`src/rtl/bpsk_pkg.sv`:
```
// ---------------------------------------------------------------------------
// bpsk_pkg
//   Shared types and helpers for the BPSK frame controller.
//   - state_t     : controller FSM states
//   - SYM_ZERO    : the only soft-symbol pair that decides to a 0 bit
//   - is_erasure  : flags ambiguous symbol pairs (2'b00 / 2'b11)
//   - decide_bit  : hard decision for one symbol pair, identical to the
//                   combinational demod stage
// ---------------------------------------------------------------------------
package bpsk_pkg;

  typedef enum logic [1:0] {
    IDLE    = 2'd0,
    COLLECT = 2'd1,
    HOLD    = 2'd2
  } state_t;

  localparam logic [1:0] SYM_ZERO = 2'b01;

  function automatic logic is_erasure(input logic [1:0] sym);
    return (sym == 2'b00) || (sym == 2'b11);
  endfunction

  // Everything that is not a clean "01" decides to 1, erasures included.
  function automatic logic decide_bit(input logic [1:0] sym);
    return (sym != SYM_ZERO);
  endfunction

endpackage

```
`src/rtl/bpsk_sym_collector.sv`:
```
// ---------------------------------------------------------------------------
// bpsk_sym_collector
//   Indexed 2N-bit symbol store with per-bit hard decision and a saturating
//   erasure counter for the word being assembled.
// Ports
//   clk, rst    : clock, asynchronous active-high reset
//   wr_en       : write sym_in into slot wr_idx this cycle
//   first       : this write starts a new word (erasure count restarts)
//   wr_idx      : slot index, 0 = first symbol of the word
//   sym_in      : soft-symbol pair
//   bits_next   : decided word as it will look after this cycle's write
//   erase_cnt   : erasures seen in the current word (saturates at N)
// ---------------------------------------------------------------------------
module bpsk_sym_collector
  import bpsk_pkg::*;
#(
  parameter int N = 8
) (
  input  logic                   clk,
  input  logic                   rst,
  input  logic                   wr_en,
  input  logic                   first,
  input  logic [$clog2(N+1)-1:0] wr_idx,
  input  logic [1:0]             sym_in,
  output logic [N-1:0]           bits_next,
  output logic [$clog2(N+1)-1:0] erase_cnt
);

  localparam int CW = $clog2(N + 1);

  logic [2*N-1:0] store_q;
  logic [2*N-1:0] store_d;
  logic [CW-1:0]  erase_q;
  logic [CW-1:0]  erase_d;
  logic [CW-1:0]  erase_base;

  // Decisions are taken on the post-write view so the top can capture the
  // complete word on the same edge that accepts the last symbol.
  for (genvar gi = 0; gi < N; gi++) begin : g_slot
    logic slot_wr;
    assign slot_wr                = wr_en && (wr_idx == CW'(gi));
    assign store_d[2*gi +: 2]     = slot_wr ? sym_in : store_q[2*gi +: 2];
    assign bits_next[gi]          = decide_bit(store_d[2*gi +: 2]);
  end

  always_comb begin
    erase_base = first ? '0 : erase_q;
    erase_d    = erase_q;
    if (wr_en) begin
      erase_d = erase_base;
      if (is_erasure(sym_in) && (erase_base != CW'(N))) begin
        erase_d = erase_base + CW'(1);
      end
    end
  end

  always_ff @(posedge clk or posedge rst) begin
    if (rst) begin
      store_q <= '0;
      erase_q <= '0;
    end else begin
      store_q <= store_d;
      erase_q <= erase_d;
    end
  end

  assign erase_cnt = erase_q;

endmodule

```
`src/rtl/bpsk_frame_ctrl.sv`:
```
// ---------------------------------------------------------------------------
// bpsk_frame_ctrl
//   Frames BPSK soft-symbol pairs into N-bit data words between the audio
//   symbol slicer and the FEC decoder. Handles valid/ready flow control on
//   both sides, erasure counting and an inter-symbol timeout.
// Ports
//   clk, rst     : clock, asynchronous active-high reset
//   sym_in       : soft-symbol pair from slicer
//   sym_valid    : sym_in valid
//   sym_ready    : symbol can be accepted (low only while a word is held)
//   data_out     : decided word, bit k from k-th symbol of the word
//   data_valid   : data_out / erase_cnt valid, held until data_ready
//   data_ready   : downstream accepts the word
//   erase_cnt    : erasure count of the presented word
//   timeout_err  : one-cycle pulse when a partial word is aborted
//   busy         : controller is not idle
// ---------------------------------------------------------------------------
module bpsk_frame_ctrl
  import bpsk_pkg::*;
#(
  parameter int N       = 8,
  parameter int TIMEOUT = 1023
) (
  input  logic                   clk,
  input  logic                   rst,
  input  logic [1:0]             sym_in,
  input  logic                   sym_valid,
  output logic                   sym_ready,
  output logic [N-1:0]           data_out,
  output logic                   data_valid,
  input  logic                   data_ready,
  output logic [$clog2(N+1)-1:0] erase_cnt,
  output logic                   timeout_err,
  output logic                   busy
);

  localparam int CW = $clog2(N + 1);
  localparam int GW = $clog2(TIMEOUT + 1);

  state_t         state_q, state_d;
  logic [CW-1:0]  sym_cnt_q, sym_cnt_d;
  logic [GW-1:0]  gap_cnt_q, gap_cnt_d;
  logic [N-1:0]   data_out_q, data_out_d;
  logic           data_valid_q, data_valid_d;
  logic           timeout_err_q, timeout_err_d;

  logic           xfer;
  logic           first_sym;
  logic [CW-1:0]  wr_idx;
  logic [N-1:0]   bits_next;

  // Ready only depends on state, so a symbol presented during HOLD simply
  // waits upstream; nothing is dropped.
  assign sym_ready = (state_q != HOLD);
  assign xfer      = sym_valid && sym_ready;
  assign first_sym = (state_q == IDLE);
  assign wr_idx    = first_sym ? '0 : sym_cnt_q;

  bpsk_sym_collector #(
    .N (N)
  ) u_collector (
    .clk       (clk),
    .rst       (rst),
    .wr_en     (xfer),
    .first     (first_sym),
    .wr_idx    (wr_idx),
    .sym_in    (sym_in),
    .bits_next (bits_next),
    .erase_cnt (erase_cnt)
  );

  always_comb begin
    state_d       = state_q;
    sym_cnt_d     = sym_cnt_q;
    gap_cnt_d     = gap_cnt_q;
    data_out_d    = data_out_q;
    data_valid_d  = data_valid_q;
    timeout_err_d = 1'b0;

    unique case (state_q)
      IDLE: begin
        if (xfer) begin
          sym_cnt_d = CW'(1);
          gap_cnt_d = '0;
          if (N == 1) begin
            state_d      = HOLD;
            data_out_d   = bits_next;
            data_valid_d = 1'b1;
          end else begin
            state_d = COLLECT;
          end
        end
      end

      COLLECT: begin
        if (xfer) begin
          gap_cnt_d = '0;
          if (sym_cnt_q == CW'(N - 1)) begin
            state_d      = HOLD;
            sym_cnt_d    = '0;
            data_out_d   = bits_next;
            data_valid_d = 1'b1;
          end else begin
            sym_cnt_d = sym_cnt_q + CW'(1);
          end
        end else if (gap_cnt_q == GW'(TIMEOUT - 1)) begin
          // This idle cycle brings the gap to TIMEOUT: abort the word.
          // data_out keeps the last delivered word.
          state_d       = IDLE;
          sym_cnt_d     = '0;
          gap_cnt_d     = '0;
          timeout_err_d = 1'b1;
        end else begin
          gap_cnt_d = gap_cnt_q + GW'(1);
        end
      end

      HOLD: begin
        if (data_ready) begin
          state_d      = IDLE;
          data_valid_d = 1'b0;
        end
      end

      default: begin
        state_d      = IDLE;
        sym_cnt_d    = '0;
        gap_cnt_d    = '0;
        data_valid_d = 1'b0;
      end
    endcase
  end

  always_ff @(posedge clk or posedge rst) begin
    if (rst) begin
      state_q       <= IDLE;
      sym_cnt_q     <= '0;
      gap_cnt_q     <= '0;
      data_out_q    <= '0;
      data_valid_q  <= 1'b0;
      timeout_err_q <= 1'b0;
    end else begin
      state_q       <= state_d;
      sym_cnt_q     <= sym_cnt_d;
      gap_cnt_q     <= gap_cnt_d;
      data_out_q    <= data_out_d;
      data_valid_q  <= data_valid_d;
      timeout_err_q <= timeout_err_d;
    end
  end

  assign data_out    = data_out_q;
  assign data_valid  = data_valid_q;
  assign timeout_err = timeout_err_q;
  assign busy        = (state_q != IDLE);

endmodule
```
`config.mk`:
```
export PLATFORM = asap7
export DESIGN_NAME = bpsk_frame_ctrl
export DESIGN_NICKNAME = d
export VERILOG_FILES = /design/src/rtl/bpsk_pkg.sv /design/src/rtl/bpsk_sym_collector.sv /design/src/rtl/bpsk_frame_ctrl.sv
export SDC_FILE = /design/constraint.sdc
export NUM_CORES = 1
export LEC_CHECK = 0
export ABC_AREA = 1
export CORE_ASPECT_RATIO = 0.9
export CORE_MARGIN = 1
export CORE_UTILIZATION = 57
export CORNER = BC
export CTS_CLUSTER_DIAMETER = 25
export DETAILED_ROUTE_END_ITERATION = 6
export DONT_BUFFER_PORTS = 1
export PLACE_DENSITY = 0.82
export SLEW_MARGIN = 20
export SYNTH_ARGS = -nofsm -noshare
export SYNTH_HDL_FRONTEND = slang
export SYNTH_SLANG_ARGS = --single-unit
export TNS_END_PERCENT = 30
```
`constraint.sdc`:
```
# times in ps, capacitances in fF
create_clock -name clk -period 480 [get_ports clk]
set_clock_uncertainty 15 [all_clocks]
set_input_delay 0 -clock clk [delete_from_list [all_inputs] [get_ports clk]]
set_output_delay 0 -clock clk [all_outputs]
set_load 1 [all_outputs]
```
==> metrics <==
setup TNS=0 ps; drt wl/cell=about 1.5 um; Buf+Inv Stages, Crit Path=2; Crit. End Element=register; RSZ-0062 raised after global routing=no; peak supply drop=0.002839 V; CP max FO=18; Layout area overhead=13.11%; DP Wirelength=483.5 um; Clk pwr share=0.130; Buffers on Ports=0; internal power=0.0002930 W; die area=109.9 um^2; Starting DRT DRC Count=35; Die H=10.05 um; max_slew headroom=0.5045; WL M2=251 um; crit-path max cell delay=76 ps; pre-CTS WS=252.0 ps; Gate power share=0.455; final hold slack=1.426 ps; CTS H-tree depth=2; Final Util=0.6652; DRT Pass-1 Iters=2; Synth Register Bits=46; Cell variety after synth=34; n_diodes=0; Yosys warnings=1; Mean Syn Cell Area=0.1368 um^2; part of the power in registers=0.415; Fillers=380; vias in the first global route=2,540; post-route ant nets=0; CP cell instances=INVx6 > AND3x1 > NAND2x2 > AND2x2 > AOI21x1 > BUFx2; via-per-instance ratio=6.062; Routed M3 length=331 um; max-cap viol count=0; setup bufs post-CTS=0; Leak=22.70 nW; share of cells above drive strength 1=0.2267; CTS tree=done; DRC=0; slowest cell on the critical path=DFFASRHQNx1; Worst Setup Start Kind=register; Net Sw Frac=0.4481; num ports=22; wirelength, routed=657 um; Row Count=29; crit path kind=register to register; Switching Power=0.0002379 W; CORE AREA=69.77 um^2; clock tree buffer depth=2; gp weighted congestion=0.5253; cell count after synthesis=300; CTS Sinks=46; fin. max-slew vios=0; Starting Density=0.5881; die width=10.94 um; first-pass GRT wire length=1.153 mm; worst skew pair latency=a little over 40 ps; Critical Path RT=494 ps; final-stage net count=381; final worst-path cycle share=0.5120; Min-Delay Path Class=primary input to register; Crit path max-delay family=simple AND/OR/NAND/NOR gates; endpoints failing hold=0; Worst Path Arrival=260 ps; Fmax=4.069 GHz; GRT overflow=0; sequential area share after synthesis=0.4250; cts bufs inserted=5; largest net degree at the start of global routing=47; M4 Wirelength=61 um; Slew @ Worst Pin=roughly 160 ps; CTS root buf=BUFx2; total number of vias=2,625; post-layout minimum cycle time=245.8 ps; Setup-failing EPs final=0; hold_buf cts=30; status=completed; Total GRT Usage=0.07962; Synth Cell Area=roughly 40 um^2; setup ws final=between 200 and 250 ps; Worst-path clk slew=28 ps; PD cells=11,440 nW/um^2; post-CTS resize count=0
[path summary, 6_finish.rpt]
check                      cells past startpoint                endpoint  slack (ps)   startpoint
max in group asynchronous                      5  u_collector.store_q[3]         407          rst
min reg2reg                                    1             data_out[3]          25  data_out[3]
max reg2reg                                    6             data_out[7]         234   state_q[0]
max                                            6             data_out[7]         234   state_q[0]
min in group asynchronous                      5             timeout_err           8          rst
min                                            5            sym_cnt_q[0]           1    sym_valid
[kinds of logic (layout without fill, tap and decap cells)]
kind of cell    count (synthesis)  after routing  share of synthesized area
compound gates                 62             62                     0.1706
xor+xnor                        7              7                    0.02736
buf+inv                        68             98                    0.09844
flops                          46             46                     0.4250
other cells                     1             46                   0.001066
simple gates                  116            116                     0.2775
[power by group through the flow]
stage | registers [W] | logic, W | clock network, W
2_1_floorplan | 0.000209 | 0.000235 | 0
3_3_place_gp | 0.000223 | 0.000224 | 0
3_5_place_dp | 0.000225 | 0.000227 | 0
4_1_cts | 0.000220 | 0.000242 | 0.0000704
5_1_grt | 0.000223 | 0.000255 | 0.0000736
6_report | 0.000220 | 0.000242 | 0.0000689
[worst reg2reg max path: stages (launching register included)]
cell,delay (ps)
DFFASRHQNx1,76
INVx6,20
AND3x1,38
NAND2x2,32
AND2x2,30
AOI21x1,9
BUFx2,15
[sequential cells by signal (all words and copies together), names as in the netlist]
| register | cells |
|---|---|
| u_collector.erase_cnt | 4 |
| u_collector.store_q | 16 |
| data_out | 8 |
| timeout_err | 1 |
| sym_cnt_q | 4 |
| state_q | 2 |
| data_valid | 1 |
| gap_cnt_q | 10 |
[area by class of cell]
class | count | area [um^2] | share of cell area
multi-input combinational | 185 | 19.51 | 0.4204
sequential | 46 | 17.44 | 0.3757
timing repair buffer | 31 | 2.274 | 0.04901
inverter | 60 | 2.872 | 0.06189
clock inverter | 1 | 0.07290 | 0.001571
tie | 46 | 2.012 | 0.04336
tap | 58 | 1.691 | 0.03644
clock buffer | 6 | 0.5395 | 0.01162
[synth_stat cells (all sizes together)]
cell type	number	area [um^2]
AOI211	1	0.1750
NOR2	31	3.003
AND4	1	0.1021
INV	60	2.872
OR3	7	0.6124
BUF	8	1.166
DFFASRHQN	46	17.44
AOI22	2	0.2916
NAND2	46	4.374
OR4	2	0.2041
AO21	13	1.137
OA21	4	0.4082
AO22	2	0.2624
NOR3	2	0.3208
XOR2	6	0.9623
AOI21	25	2.916
TIEHI	1	0.04374
AND3	7	0.7290
AND2	16	1.400
OAI21	13	1.516
OAI22	2	0.2916
XNOR2	1	0.1604
NAND3	4	0.6415
[per-stage QoR]
step                       power, W  cell area, um^2  cells
final                     0.0005309            46.41    433
after global routing      0.0005519            46.41    433
after CTS                 0.0005325            46.41    433
after detailed placement  0.0004510            43.61    396
after global placement    0.0004473            43.61    396
after floorplan           0.0004431            43.00    345
[placed cells by master, fill, tap and decap left out]
cell	n
OA21x2	4
AOI22x1	2
INVx2	4
NOR2x2	5
OR4x1	2
TIEHIx1	46
OAI21x1	13
OAI22x1	2
AND2x2	16
BUFx2	35
INVx6	1
XOR2x2	6
NOR3x1	2
AND3x4	1
NAND2x2	6
INVx3	3
NAND2x1	40
BUFx3	1
AO22x1	2
NOR2x1	26
AOI21x1	25
DFFASRHQNx1	46
INVx5	1
OR3x1	7
AOI211x1	1
BUFx8	1
AO21x1	13
INVx1	52
XNOR2x2	1
AND3x1	6
AND4x1	1
NAND3x1	4
[routing by layer]
layer  vias to the layer above  GRT usage  part of all wire
M1                        1028          -                 -
M2                        1459     0.1857              0.38
M3                         125     0.1629              0.50
M4                          13    0.02136             0.093
M5                           0    0.01632             0.020
M6                           0          0                 0
M7                           -          0                 0
Note: power is estimated with default switching activity, not from simulation.
